[src/rtl/time_pkg.sv]
// Shared widths, field limits and Gregorian calendar helpers for the
// real-time clock and its consumers.
package time_pkg;

    localparam int YEAR_W  = 16;
    localparam int MONTH_W = 6;
    localparam int FIELD_W = 11;

    localparam logic [FIELD_W-1:0] SEC_MAX   = 11'd59;
    localparam logic [FIELD_W-1:0] MIN_MAX   = 11'd59;
    localparam logic [FIELD_W-1:0] HOUR_MAX  = 11'd23;
    localparam logic [FIELD_W-1:0] WEEK_MAX  = 11'd7;
    localparam logic [YEAR_W-1:0]  YEAR_MAX  = 16'd9999;
    localparam logic [MONTH_W-1:0] MONTH_MAX = 6'd12;

    function automatic logic is_leap(input logic [YEAR_W-1:0] y);
        logic div4, div100, div400;
        div4   = (y % 16'd4)   == 16'd0;
        div100 = (y % 16'd100) == 16'd0;
        div400 = (y % 16'd400) == 16'd0;
        return (div4 && !div100) || div400;
    endfunction

    function automatic logic [FIELD_W-1:0] days_in_month(
        input logic [MONTH_W-1:0] m,
        input logic [YEAR_W-1:0]  y
    );
        logic [FIELD_W-1:0] len;
        case (m)
            6'd2:                    len = is_leap(y) ? 11'd29 : 11'd28;
            6'd4, 6'd6, 6'd9, 6'd11: len = 11'd30;
            default:                 len = 11'd31;
        endcase
        return len;
    endfunction

endpackage

[src/rtl/time_keeper_tick_divider.sv]
// Divides the system clock down to a one-cycle tick every CLK_HZ cycles.
// The count freezes while en is low so a paused second resumes where it stopped.
module tick_divider #(
    parameter int CLK_HZ = 50_000_000
) (
    input  logic clk,
    input  logic rst,
    input  logic en,
    input  logic clr,
    output logic tick
);

    localparam logic [31:0] TERM = 32'(CLK_HZ - 1);

    logic [31:0] count;

    assign tick = en && !clr && (count == TERM);

    always_ff @(posedge clk) begin
        if (rst) begin
            count <= '0;
        end else if (clr) begin
            count <= '0;
        end else if (en) begin
            count <= tick ? 32'd0 : count + 32'd1;
        end
    end

endmodule

[src/rtl/time_keeper.sv]
// Real-time clock/calendar: 1 Hz advance through a full Gregorian carry chain,
// with a sanitising bulk load from the settings logic.
module time_keeper
    import time_pkg::*;
#(
    parameter int CLK_HZ   = 50_000_000,
    parameter int RST_YEAR = 2000,
    parameter int RST_WEEK = 6
) (
    input  logic                 clk,
    input  logic                 rst,
    input  logic                 run,
    input  logic                 load,
    input  logic [YEAR_W-1:0]    load_year,
    input  logic [MONTH_W-1:0]   load_month,
    input  logic [FIELD_W-1:0]   load_day,
    input  logic [FIELD_W-1:0]   load_hour,
    input  logic [FIELD_W-1:0]   load_minute,
    input  logic [FIELD_W-1:0]   load_second,
    input  logic [FIELD_W-1:0]   load_week,
    output logic [YEAR_W-1:0]    year,
    output logic [MONTH_W-1:0]   month,
    output logic [FIELD_W-1:0]   day,
    output logic [FIELD_W-1:0]   hour,
    output logic [FIELD_W-1:0]   minute,
    output logic [FIELD_W-1:0]   second,
    output logic [FIELD_W-1:0]   week,
    output logic                 sec_tick
);

    logic tick;

    tick_divider #(.CLK_HZ(CLK_HZ)) u_div (
        .clk  (clk),
        .rst  (rst),
        .en   (run),
        .clr  (load),
        .tick (tick)
    );

    // Carry chain: each field rolls only when every faster field is at its limit.
    logic               c_min, c_hour, c_day, c_month, c_year;
    logic [FIELD_W-1:0] dim_cur;

    assign dim_cur = days_in_month(month, year);
    assign c_min   = (second == SEC_MAX);
    assign c_hour  = c_min   && (minute == MIN_MAX);
    assign c_day   = c_hour  && (hour == HOUR_MAX);
    assign c_month = c_day   && (day == dim_cur);
    assign c_year  = c_month && (month == MONTH_MAX);

    logic [YEAR_W-1:0]  nxt_year;
    logic [MONTH_W-1:0] nxt_month;
    logic [FIELD_W-1:0] nxt_day, nxt_hour, nxt_minute, nxt_second, nxt_week;

    always_comb begin
        nxt_year   = year;
        nxt_month  = month;
        nxt_day    = day;
        nxt_hour   = hour;
        nxt_minute = minute;
        nxt_week   = week;
        nxt_second = c_min ? '0 : second + FIELD_W'(1);
        if (c_min)   nxt_minute = (minute == MIN_MAX) ? '0 : minute + FIELD_W'(1);
        if (c_hour)  nxt_hour   = (hour == HOUR_MAX) ? '0 : hour + FIELD_W'(1);
        if (c_day) begin
            nxt_day  = (day == dim_cur) ? FIELD_W'(1) : day + FIELD_W'(1);
            nxt_week = (week == WEEK_MAX) ? FIELD_W'(1) : week + FIELD_W'(1);
        end
        if (c_month) nxt_month = (month == MONTH_MAX) ? MONTH_W'(1) : month + MONTH_W'(1);
        if (c_year)  nxt_year  = (year == YEAR_MAX) ? YEAR_W'(1) : year + YEAR_W'(1);
    end

    // Load sanitising: day clamp depends on the already-clamped month and year.
    logic [YEAR_W-1:0]  s_year;
    logic [MONTH_W-1:0] s_month;
    logic [FIELD_W-1:0] s_day, s_hour, s_minute, s_second, s_week, s_dim;

    always_comb begin
        s_month = load_month;
        if (load_month == '0)            s_month = MONTH_W'(1);
        else if (load_month > MONTH_MAX) s_month = MONTH_MAX;
        s_year = load_year;
        if (load_year == '0)             s_year = YEAR_W'(1);
        else if (load_year > YEAR_MAX)   s_year = YEAR_MAX;
        s_dim = days_in_month(s_month, s_year);
        s_day = load_day;
        if (load_day == '0)              s_day = FIELD_W'(1);
        else if (load_day > s_dim)       s_day = s_dim;
        s_hour   = (load_hour > HOUR_MAX)  ? HOUR_MAX : load_hour;
        s_minute = (load_minute > MIN_MAX) ? MIN_MAX  : load_minute;
        s_second = (load_second > SEC_MAX) ? SEC_MAX  : load_second;
        s_week   = (load_week == '0 || load_week > WEEK_MAX) ? FIELD_W'(1) : load_week;
    end

    always_ff @(posedge clk) begin
        if (rst) begin
            year     <= YEAR_W'(RST_YEAR);
            month    <= MONTH_W'(1);
            day      <= FIELD_W'(1);
            hour     <= '0;
            minute   <= '0;
            second   <= '0;
            week     <= FIELD_W'(RST_WEEK);
            sec_tick <= 1'b0;
        end else if (load) begin
            year     <= s_year;
            month    <= s_month;
            day      <= s_day;
            hour     <= s_hour;
            minute   <= s_minute;
            second   <= s_second;
            week     <= s_week;
            sec_tick <= 1'b0;
        end else if (tick) begin
            year     <= nxt_year;
            month    <= nxt_month;
            day      <= nxt_day;
            hour     <= nxt_hour;
            minute   <= nxt_minute;
            second   <= nxt_second;
            week     <= nxt_week;
            sec_tick <= 1'b1;
        end else begin
            sec_tick <= 1'b0;
        end
    end

endmodule

[config.mk]
export PLATFORM = ihp-sg13g2
export DESIGN_NAME = time_keeper
export DESIGN_NICKNAME = d
export VERILOG_FILES = /design/src/rtl/time_pkg.sv /design/src/rtl/time_keeper_tick_divider.sv /design/src/rtl/time_keeper.sv
export SDC_FILE = /design/constraint.sdc
export NUM_CORES = 1
export LEC_CHECK = 0
export BUFFER_PORTS_ARGS = -buffer_cell sg13g2_buf_1
export CELL_PAD_IN_SITES_DETAIL_PLACEMENT = 1
export CELL_PAD_IN_SITES_GLOBAL_PLACEMENT = 1
export CORE_AREA = 22 22 212 215
export DETAILED_ROUTE_END_ITERATION = 10
export DIE_AREA = 0 0 234 237
export GPL_TIMING_DRIVEN = 0
export HOLD_SLACK_MARGIN = 0.12
export PLACE_DENSITY_LB_ADDON = 0.1
export SLEW_MARGIN = 20
export SYNTH_ARGS = -nofsm -noshare
export SYNTH_HDL_FRONTEND = slang
export SYNTH_SLANG_ARGS = --single-unit
[constraint.sdc]
create_clock -name clk -period 7.65 [get_ports clk]
set_input_delay 2.295 -clock clk [delete_from_list [all_inputs] [get_ports clk]]
set_output_delay 2.295 -clock clk [all_outputs]
set_load 0.1 [all_outputs]
### Yosys cells after proc, flatten, opt, wreduce, memory -nomap -nowiden

Index checks and enable logic that the tools add are counted.

| storage, ports and cells | value |
|---|---|
| register bits after elaboration | 110 |
| input port bits | 81 |
| output and inout port bits | 78 |
| logic and storage cells | 127 |

| cells by class | value |
|---|---|
| add/subtract/negate cells | 8 |
| div/mod/pow operators | 4 |
| $lt $le $gt $ge | 7 |
| eq/ne operators | 18 |
| multiplexer cells | 43 |
| reduce and logical (&&, ||, !) cells | 38 |

Operators by type and width:

| operator | count |
|---|---|
| 11-bit 2-to-1 mux | 25 |
| 16-bit logical NOT | 7 |
| 16-bit 2-to-1 mux | 6 |
| 11-bit by 1-bit adder with 11-bit output, second input constant | 5 |
| 6-bit 2-to-1 mux | 6 |
| 32-bit by 1-bit adder with 32-bit output, second input constant | 1 |
| 32-bit by 26-bit equality test with 1-bit output, second input constant | 1 |
| 16-bit by 7-bit modulo with 16-bit output, second input constant | 2 |
| 16-bit by 9-bit modulo with 16-bit output, second input constant | 2 |
| 32-bit 2-to-1 mux | 1 |
| 6-bit by 4-bit equality test with 1-bit output, second input constant | 5 |
| 6-bit by 3-bit equality test with 1-bit output, second input constant | 4 |
| 11-bit by 6-bit equality test with 1-bit output, second input constant | 2 |
| 11-bit by 6-bit > comparator with 1-bit output, second input constant | 2 |
| 11-bit logical NOT | 2 |
| 16-bit by 1-bit adder with 16-bit output, second input constant | 1 |
| 16-bit by 14-bit equality test with 1-bit output, second input constant | 1 |
| 16-bit by 14-bit > comparator with 1-bit output, second input constant | 1 |
| 6-bit by 2-bit equality test with 1-bit output, second input constant | 2 |
| 2-bit nonzero test | 6 |
| 11-bit equality test | 1 |
| 11-bit by 3-bit equality test with 1-bit output, second input constant | 1 |
| 11-bit by 5-bit equality test with 1-bit output, second input constant | 1 |
| 11-bit > comparator | 1 |
| 13 further kinds | 32 |

### Depth between registers and ports, before layout

Gate-level depths: netlist (run 1).

| logic depth | value |
|---|---|
| depth after elaboration | 14 |
| depth in mapped cells | 33 |
| depth with buffers taken out | 20 |

### Cells and area by module

Synthesis (run 1) repeated with hierarchy kept, for this count alone.

| unflattened totals | value |
|---|---|
| cell total of the unflattened synthesis | 1353 |
| area, all modules | 17655.0 um2 |

Modules (own cells, without submodules):

| module | times used | cells an instance | area each (um2) | seq. area each (um2) |
|---|---|---|---|---|
| time_keeper | 1 | 1168 | 14570.5 | 3821.1 |
| tick_divider | 1 | 185 | 3084.5 | 1567.6 |

### Least setup slack after synthesis (run 1)

OpenSTA, ideal clock, no wires.

| timing path | value |
|---|---|
| path type | input port to flip-flop |
| start point | input port load_year[9] |
| end point | register day[0] |
| setup time | 126 ps |
| arrival time | 5267 ps |
| required time | 7524 ps |
| setup slack | 2257 ps |
| stages on the path | 24 |
| buffers on the path | 4 |
| cells stage by stage | buf_1 nor3_1 o21ai_1 nand2b_1 a221oi_1 buf_1 nor3_1 nor2_1 xnor2_1 a221oi_1 buf_1 a21o_1 nand2b_1 a221oi_1 buf_1 and2_1 a22oi_1 nor2_1 nor2b_1 or4_1 o21ai_1 nand2_1 a21oi_1 o21ai_1 |

| between the ends | value |
|---|---|
| longest elaborated chain between the ends | 14 |
| elaborated cells on any way between the ends | 18 |
| those cells by class | div: 2; order compare: 2; mux: 7; reduce/logical: 7 |

RTL lines:

| element | RTL line | source |
|---|---|---|
| start, declared | time_keeper.sv:14 | `input logic [YEAR_W-1:0] load_year,` |
| 16-bit by 14-bit > comparator with 1-bit output | time_keeper.sv:85 | `else if (load_year > YEAR_MAX) s_year = YEAR_MAX;` |
| 16-bit 2-to-1 mux | time_keeper.sv:85 |  |
| 16-bit 2-to-1 mux * | time_keeper.sv:84 | `if (load_year == '0) s_year = YEAR_W'(1);` |
| 16-bit by 7-bit modulo with 16-bit output | time_pkg.sv:19 | `div100 = (y % 16'd100) == 16'd0;` |
| 16-bit logical NOT | time_pkg.sv:19 |  |
| 1-bit logical NOT | time_pkg.sv:21 | `return (div4 && !div100) \|\| div400;` |
| 1-bit logical AND | time_pkg.sv:21 |  |
| 1-bit logical OR * | time_pkg.sv:21 |  |
| 1-bit 2-to-1 mux * | time_pkg.sv:30 | `6'd2: len = is_leap(y) ? 11'd29 : 11'd28;` |
| 2-bit one-hot mux with 2 select lines * | time_pkg.sv:29 | `case (m)` |
| 11-bit > comparator | time_keeper.sv:89 | `else if (load_day > s_dim) s_day = s_dim;` |
| 11-bit 2-to-1 mux * | time_keeper.sv:89 |  |
| 11-bit 2-to-1 mux * | time_keeper.sv:88 | `if (load_day == '0) s_day = FIELD_W'(1);` |
| 11-bit 2-to-1 mux * | time_keeper.sv:106 | `end else if (load) begin` |
| end signal, assigned | time_keeper.sv:109 | `day <= s_day;` |
| end signal, assigned | time_keeper.sv:118 | `day <= nxt_day;` |
| end, declared | time_keeper.sv:23 | `output logic [FIELD_W-1:0] day,` |

Every way passes the cells marked *; elsewhere a longest branch is shown, timed or not.
A chain may end at the register's enable or synchronous reset.

### Worst setup path after layout (run 1)

| timing path | value |
|---|---|
| start point | input port load_year[10] |
| end point | register day[0] |

Same word-level chain as after synthesis.

==> results.md, run 1 <==
- CTS built an H-tree with a depth of 4.
- In the routed design, unresolved DRC markers number 0.
- Static timing analysis puts the maximum clock frequency at 163 MHz.
- The tree is rooted in a sg13g2_buf_8.
- The insertion delay of the later-clocked pin in the worst-skew pair is 0.30 ns.
- The worst slew margin relative to its limit is 80.3%.
- The cell area after technology mapping is 17500 µm².
- The mean area per synthesized cell is 12.8 µm².
- Summed over all cells, the static leakage comes to 0.845 µW.
- The tightest hold path in the finished design has a slack of 0.325 ns.
- The count of inserted tapcells is 0.
- Dividing total power by cell area gives a power density of 81.0 nW/µm².
- Dividing the detail-routed wire length by the instance count gives 29.5 µm.
- The worst-case clock skew is 0.00613 ns.
- The number of gates resized after CTS was 0.
- The number of antenna diodes in the final layout is 0.
- Measured along the x axis, the die boundary spans 234 µm.
- The number of nets in the layout is 1789.
- TritonCTS built the clock tree.
- Across the run, the number of max-cap violations was 0.
- The min-delay analysis places its worst path in the category reg -> reg.
- For this run, the number of Yosys warnings is 1.
- The count of different cell masters after synthesis is 40.
- Setup violations remaining at the end of the flow were counted as 0.
- Cells fill 57.5% of the core in the end.
- The proportion of layout cells with a drive suffix above 1 is 3.98%.
- The final critical path takes up 80.4% of the cycle.
- The number of placement rows is 50.
- The max-fanout violation count is 1.
- Data arrives at the worst endpoint at 6.32 ns.
- The number of storage elements in the synthesis netlist is 110.
- The checks that failed: max-fanout violations.
- The number of buffers created by CTS is 17.
- For this block, the initial DRC count from the detailed router was 727.
- Once the floorplan was initialized, standard cells occupied 48.8% of the core.
- The routed layout has 10900 vias.
- Global routing consumed, over all layers together, 12.1% of the routing resources.
- Setup repair after global routing left no endpoint under its margin.
- The top cell type by area accounts for 30.8% of the synthesized area.
- The setup TNS after final layout is 0 ns.
- Summed over all layers, the routed wires come to 50400 µm.
- The number of antenna violations at the first check in global routing was 0.
- Counting along the longest clock path gives a buffer depth of 2.
- The final period demand of the worst path is 6.15 ns.
- The maximum net fanout on the critical path is 8.
- The congestion estimate from routability-driven global placement came to 0.605.
- The first global-routing pass estimated 77500 µm of wire.
- The residual antenna-violating net count after detailed routing is 0.
- The hold violation count in the final report came to 0.
- The chip height is 237 µm.
- For this design, the CTS-stage hold fixing added 0 buffers.
- The flow ran to the end, but the final reports show violations.
- The leftover overflow at the end of global routing is 0.
- After detailed placement, the design holds a cell count of 1689.
- In the layout the commonest cells are 297 x sg13g2_buf_1, 167 x sg13g2_nor2_1, 115 x sg13g2_nand2_1.
- The number of fillers in the final layout is 2729.
- The number of cells produced by synthesis is 1364.
- The via count of the first global-routing pass is 11100.
- In the post-synthesis netlist, the biggest area contributors are sg13g2_dfrbpq_1 31%, sg13g2_nor2_1 6.9%, sg13g2_o21ai_1 5.5%, sg13g2_nand2_1 4.8%, sg13g2_a21oi_1 4.3%.
- Buffers added to address setup during post-CTS repair amount to 0.
- STA classifies the critical path startpoint as an input pin.
- The commonest non-fill, non-tap cell in the layout is sg13g2_buf_1.
- Of the synthesized area, sequential elements account for 30.8%.
- Clock-pin slew was measured on the worst setup and hold paths at 0.03 ns.
- Dividing the detail-routed via count by the number of cells gives 6.41.
- The core region is 35800 µm².
- The die covers 55500 µm².
- The final max-slew violation count is 0.
- The data required time of the worst path is 7.82 ns.
- Before antenna repair, the detailed router went through 5 iterations.
- The final cell count without fillers is 1708.
- Summed over all nets, the half-perimeter wirelength after detailed placement is 42000 µm.
- The largest net degree at the start of global routing is 17.
- The number of sinks driven by the clock tree is 110.
- The number of I/O port buffers is 152.
- The largest area contributor in the netlist is sg13g2_dfrbpq_1.
- IR analysis of the VDD net gives a maximum drop of 2.21 mV.
- For the pin with the worst max-slew slack, the measured transition is 0.494 ns.
- The setup path with the least slack is of type in -> reg.
- The critical path endpoint category is a flop.
- The relative area change from synthesis to final layout is 17.8%.
- For this design the top-level I/O count stands at 159.
## worst max-delay path, stage by stage
cell,delay (ns)
sg13g2_buf_1,0.15
sg13g2_nor3_1,0.41
sg13g2_o21ai_1,0.21
sg13g2_nand2b_1,0.10
sg13g2_a221oi_1,0.09
sg13g2_buf_1,0.14
sg13g2_nor3_1,0.38
sg13g2_nor2_1,0.14
sg13g2_xnor2_1,0.25
sg13g2_a221oi_1,0.20
sg13g2_buf_1,0.17
sg13g2_a21o_1,0.17
sg13g2_nand2b_1,0.07
sg13g2_a221oi_1,0.23
sg13g2_buf_1,0.16
sg13g2_buf_1,0.16
sg13g2_and2_1,0.13
sg13g2_a22oi_1,0.08
sg13g2_nor2_1,0.08
sg13g2_nor2b_1,0.06
sg13g2_or4_1,0.20
sg13g2_o21ai_1,0.09
sg13g2_nand2_1,0.07
sg13g2_a21oi_1,0.16
sg13g2_o21ai_1,0.10
## power by group
part	switching, µW	internal (µW)
sequential	10.3	789
clock	168	314
combinational	256	132
## synthesized netlist by cell type (all sizes together)
library cell,n
a21o,26
a21oi,84
a221oi,42
a22oi,29
and2,55
and3,17
and4,8
buf,118
dfrbpq,110
inv,59
mux2,15
mux4,1
nand2,115
nand2b,34
nand3,72
nand3b,11
nand4,26
nor2,168
nor2b,26
nor3,72
nor4,47
o21ai,107
or2,23
or3,11
or4,14
tiehi,1
xnor2,43
xor2,30
## state kept, by name (all words and copies together) (netlist names)
name	count
u_div.count	32
hour	11
week	11
minute	11
day	11
second	11
year	16
sec_tick	1
month	6
## worst paths after layout
kind / endpoint / depth (start not counted) / slack, ns / from
setup reg to reg: month[4] / 32 / 2.19 / year[11]
hold / removal: u_div.count[18] / 2 / 0.32 / u_div.count[18]
hold reg to reg: u_div.count[18] / 2 / 0.32 / u_div.count[18]
setup / recovery: day[0] / 25 / 1.50 / load_year[10]
## metal layers
| layer | GRT usage (%) | part of all wire [%] | wire length, µm |
|---|---|---|---|
| Metal5 | 0 | 0.11 | 55 |
| Metal4 | 0.329 | 4.6 | 2330 |
| Metal3 | 17.6 | 42 | 21300 |
| Metal2 | 32.1 | 53 | 26700 |
## metrics by stage
stage,worst slack [ns],area [µm²],total power (µW)
2_1_floorplan,2.26,18300,1090
3_3_place_gp,1.39,19400,1170
3_5_place_dp,1.26,19900,1190
4_1_cts,1.60,20600,1670
5_1_grt,1.21,20600,1730
6_report,1.50,20600,1670
## cell type report
class | count | area [µm²] | share of cell area (%)
Multi-Input combinational cell | 1076 | 10700 | 51.7
Sequential cell | 110 | 5390 | 26.1
Timing Repair Buffer | 216 | 1570 | 7.60
Buffer | 118 | 1110 | 5.39
Tie cell | 110 | 798 | 3.87
Clock buffer | 17 | 749 | 3.63
Inverter | 59 | 323 | 1.57
Clock inverter | 2 | 10.9 | 0.0528
## logic make-up (layout without fill, tap and decap cells)
group / after synthesis / after routing / synth area share [%]
AO/OA/AOI/OAI: 288 / 288 / 17.1
XOR/XNOR: 73 / 73 / 6.06
buffers and inverters: 177 / 412 / 8.19
flip-flops: 110 / 110 / 30.8
multiplexers: 16 / 16 / 1.77
other: 1 / 110 / 0.0415
AND/OR/NAND/NOR: 699 / 699 / 36.0
Note: power is estimated with default switching activity, not from simulation.
==> run 2: changes to the inputs <==
--- a/config.mk
+++ b/config.mk
@@ -5,12 +5,13 @@
 export SDC_FILE = /design/constraint.sdc
 export NUM_CORES = 1
 export LEC_CHECK = 0
+export ABC_AREA = 1
 export BUFFER_PORTS_ARGS = -buffer_cell sg13g2_buf_1
 export CELL_PAD_IN_SITES_DETAIL_PLACEMENT = 1
 export CELL_PAD_IN_SITES_GLOBAL_PLACEMENT = 1
-export CORE_AREA = 22 22 212 215
+export CORE_AREA = 22 22 217 220
 export DETAILED_ROUTE_END_ITERATION = 10
-export DIE_AREA = 0 0 234 237
+export DIE_AREA = 0 0 239 242
 export GPL_TIMING_DRIVEN = 0
 export HOLD_SLACK_MARGIN = 0.12
 export PLACE_DENSITY_LB_ADDON = 0.1
==> constraint.sdc (replaced) <==
create_clock -name clk -period 5.21 [get_ports clk]
set_input_delay 1.563 -clock clk [delete_from_list [all_inputs] [get_ports clk]]
set_output_delay 1.563 -clock clk [all_outputs]
set_load 0.1 [all_outputs]
==> results.md, run 2 <==
- The run finished, with violations left.
- The final reports fail on max-fanout violations.
- In the finished design, the share of the clock period the worst path needs comes to 99.1%.
- Final hold analysis gives a worst-case slack of 0.301 ns.
- Setup repair after global routing could not meet its margin everywhere.
- From synthesis to final layout, the design area changed by 27.3%.
- The final max-slew violation count is 0.
- Subtracting the final worst setup slack from the clock period gives 5.16 ns.
- The proportion of layout cells with a drive suffix above 1 is 11.0%.
- The largest register by flop count is u_div.count.
- The largest single stage delay on the critical path is 0.16 ns.
- The hold violation count in the final report is 0.
- The final routed DRC violation total is 0.
- The commonest non-fill, non-tap cell in the layout is sg13g2_buf_1.
- The critical path is of the in -> reg type.
- The count of warnings emitted by yosys is 1.
- Wires add up to 41500 µm.
- After synthesis, the netlist uses 35 different library cells.
- The tree is rooted in a sg13g2_buf_8.
- The number of nets in the layout is 1685.
- Among all flip-flop cells after synthesis, the most frequent one is sg13g2_dfrbpq_1.
- Sorting the synthesized cells by area gives the leading types as sg13g2_dfrbpq_1 37%, sg13g2_nand2_1 9.5%, sg13g2_nor2_1 8.5%, sg13g2_inv_1 6.4%, sg13g2_nand3_1 5.5%.
- Of the post-synthesis cell area, the part taken by muxes is 0%.
- On the critical path the largest part of the delay comes from simple AND/OR/NAND/NOR gates.
- The count of inserted tapcells is 0.
- In this run the tool buffered the top-level ports with 155 buffer cells.
- The share of synthesized cell area in and, or, nand and nor gates is 39.3%.
- Across the VDD grid, the largest voltage drop is 2.49 mV.
- The global router's overall resource usage is 9.27%.
- The average instance in the mapped netlist occupies 12.1 µm².
- For this run, the detailed router's first-pass iteration total came to 4.
- Among all stages on the critical path, the largest delay is contributed by sg13g2_nand3b_1.
- In the layout the commonest cells are 276 x sg13g2_buf_1, 165 x sg13g2_nand2_1, 163 x sg13g2_inv_1.
- The via count of the first global-routing pass is 8973.
- The repair_antennas step left the layout with diodes totalling 0.
- For this block, the via count after detailed routing is 8968.
- The first global-routing pass estimated 61800 µm of wire.
- The floorplan has 52 rows.
- Once placement finished, the instance area stood at 16700 µm².
- The H-tree depth is 4.
- The most common cell in the synthesized netlist is sg13g2_nand2_1.
- The die covers 57800 µm².
- The leftover overflow at the end of global routing is 0.
- Clock-pin slew was measured on the worst setup and hold paths at 0.03 ns.
- Of the total synthesized cell area, the portion taken by XOR and XNOR cells is 2.39%.
- The ratio of total power to cell area is 121 nW/µm².
- The final instance area is 18500 µm².
- The violation count after the first detailed-routing iteration is 397.
- The top cell type by area accounts for 37.0% of the synthesized area.
- The number of cells produced by synthesis is 1200.
- STA classifies the critical path endpoint as a flop.
- The data required time of the worst path is 5.38 ns.
- The final estimated routing congestion in global placement is 0.576.
- The clock tree buffer depth is 2.
- The reported max-cap violation count is 0.
- The critical path contains buffers and inverters numbering 14 combined.
- TritonCTS built the clock tree.
- Entering global routing, the biggest net connects 17 pins.
- For this configuration, the core starts out at a cell density of 38.0%.
- The residual antenna-violating net count after detailed routing is 0.
- The chip height is 242 µm.
- Summing the areas of all compound-gate instances in the mapped netlist gives 11.5% of the synthesized area.
- The number of antenna violations at the first check in global routing is 0.
- The core region area is 38300 µm².
- The number of placed instances, taps included, is 1495.
- In this run the worst hold path is classified as reg -> reg.
- The most frequent cell on the critical path is sg13g2_nand2_2.
- STA classifies the critical path startpoint as an input pin.
- The final cell count without fillers is 1604.
- The HPWL after detailed placement is 33400 µm.
- After synthesis, flip-flops and latches occupy 37.0% of the total area.
- The largest registers in the layout are u_div.count (32), year (16).
- Summing every instance area after synthesis gives 14600 µm².
- The worst-margin pin slew is 0.483 ns.
- Sorting the synthesized cells by how often they occur yields 191 x sg13g2_nand2_1, 172 x sg13g2_inv_1, 171 x sg13g2_nor2_1.
- The max-fanout violation count is 1.
- The number of flip-flops in the largest register is 32.
- Timing would allow up to 194 MHz.
- The leakage power of the design is 1.14 µW.
- At the worst endpoint, the arrival time is 5.33 ns.
- The clock net in this run drives a total of 110 sinks.
- The die is 239 µm wide.
- Headroom to the max-slew limit came out at 80.8%.
- The number of storage elements in the synthesis netlist is 110.
- The ratio of routed vias to standard cells is 5.59.
- The worst-case clock skew is 0.0170 ns.
- The number of top-level pins is 159.
- Setup violations remaining at the end of the flow were counted as 0.
- The maximum net fanout on the critical path is 8.
- The clock reaches the later pin of the worst-skew pair after 0.31 ns.
- Buffers inserted during clock tree synthesis total 17.
- The wire length per cell after detailed routing is 25.9 µm.
- By area, the combinational part of the netlist is dominated by simple AND/OR/NAND/NOR gates.
- The largest area contributor in the netlist is sg13g2_dfrbpq_1.
run 2: path summary, 6_finish.rpt:
check	startpoint	endpoint	cells after the start	slack, ns
worst max-delay path	load_year[9]	day[1]	47	0.05
worst min-delay path	week[3]	week[3]	2	0.30
worst max register to register	year[15]	year[13]	53	0.44
worst min register to register	week[3]	week[3]	2	0.30
run 2: worst reg2reg max path, delay by kind of cell, from the launching register on:
| kind | cells | stage delay (ns) |
|---|---|---|
| AO/OA/AOI/OAI | 3 | 0.28 |
| XOR/XNOR | 2 | 0.21 |
| buffers and inverters | 7 | 0.75 |
| flip-flops | 1 | 0.21 |
| AND/OR/NAND/NOR | 41 | 3.24 |
run 2: repair_timing:
| item | CTS | global route |
|---|---|---|
| endpoints found under the setup margin | 32 | 33 |
| gates resized for setup | 35 | 62 |
| hold buffers | 0 | 0 |
| setup buffers | 34 | 61 |
| pin swaps | 17 | 39 |
| endpoints found under the hold margin | 0 | 0 |
run 2: power breakdown:
group          switching [µW]  internal [µW]
clock network             251            461
logic                     244            128
registers                9.65           1150
total                     504           1740
run 2: cell families (layout without fill, tap and decap cells):
kind of cell,after synthesis,count (layout)
xor gates and xnor gates,24,24
other,1,110
AOI/OAI and AO/OA,175,175
DFF,110,110
buffers and inverters,214,509
and+or+nand+nor,676,676
run 2: routing by layer:
layer	up-vias	global-route usage [%]	routed length, µm
Metal5	-	0	0
Metal3	140	14.4	17700
Metal2	4118	23.7	22800
Metal1	4710	-	-
Metal4	0	0	989
run 2: cell type report:
cell class                      count  area, µm²
Multi-Input combinational cell    875       7980
Clock buffer                       17        749
Clock inverter                      2       10.9
Buffer                             34        432
Inverter                          180       1040
Sequential cell                   110       5400
Fill cell                        2957      19800
Tie cell                          110        798
Timing Repair Buffer              276       2130
run 2: through the flow:
| step | total power, µW | setup TNS (ns) | util [%] | setup slack (ns) |
|---|---|---|---|---|
| CTS | 2230 | 0 | 46.6 | 0.00408 |
| detailed placement | 1480 | -19.12 | 43.6 | -0.912 |
| floorplan | 1390 | 0 | - | 0.146 |
| global route | 2330 | -1.64 | 48.4 | -0.296 |
| global placement | 1470 | -3.49 | 43.0 | -0.715 |
| finish | 2240 | 0 | 48.4 | 0.0473 |
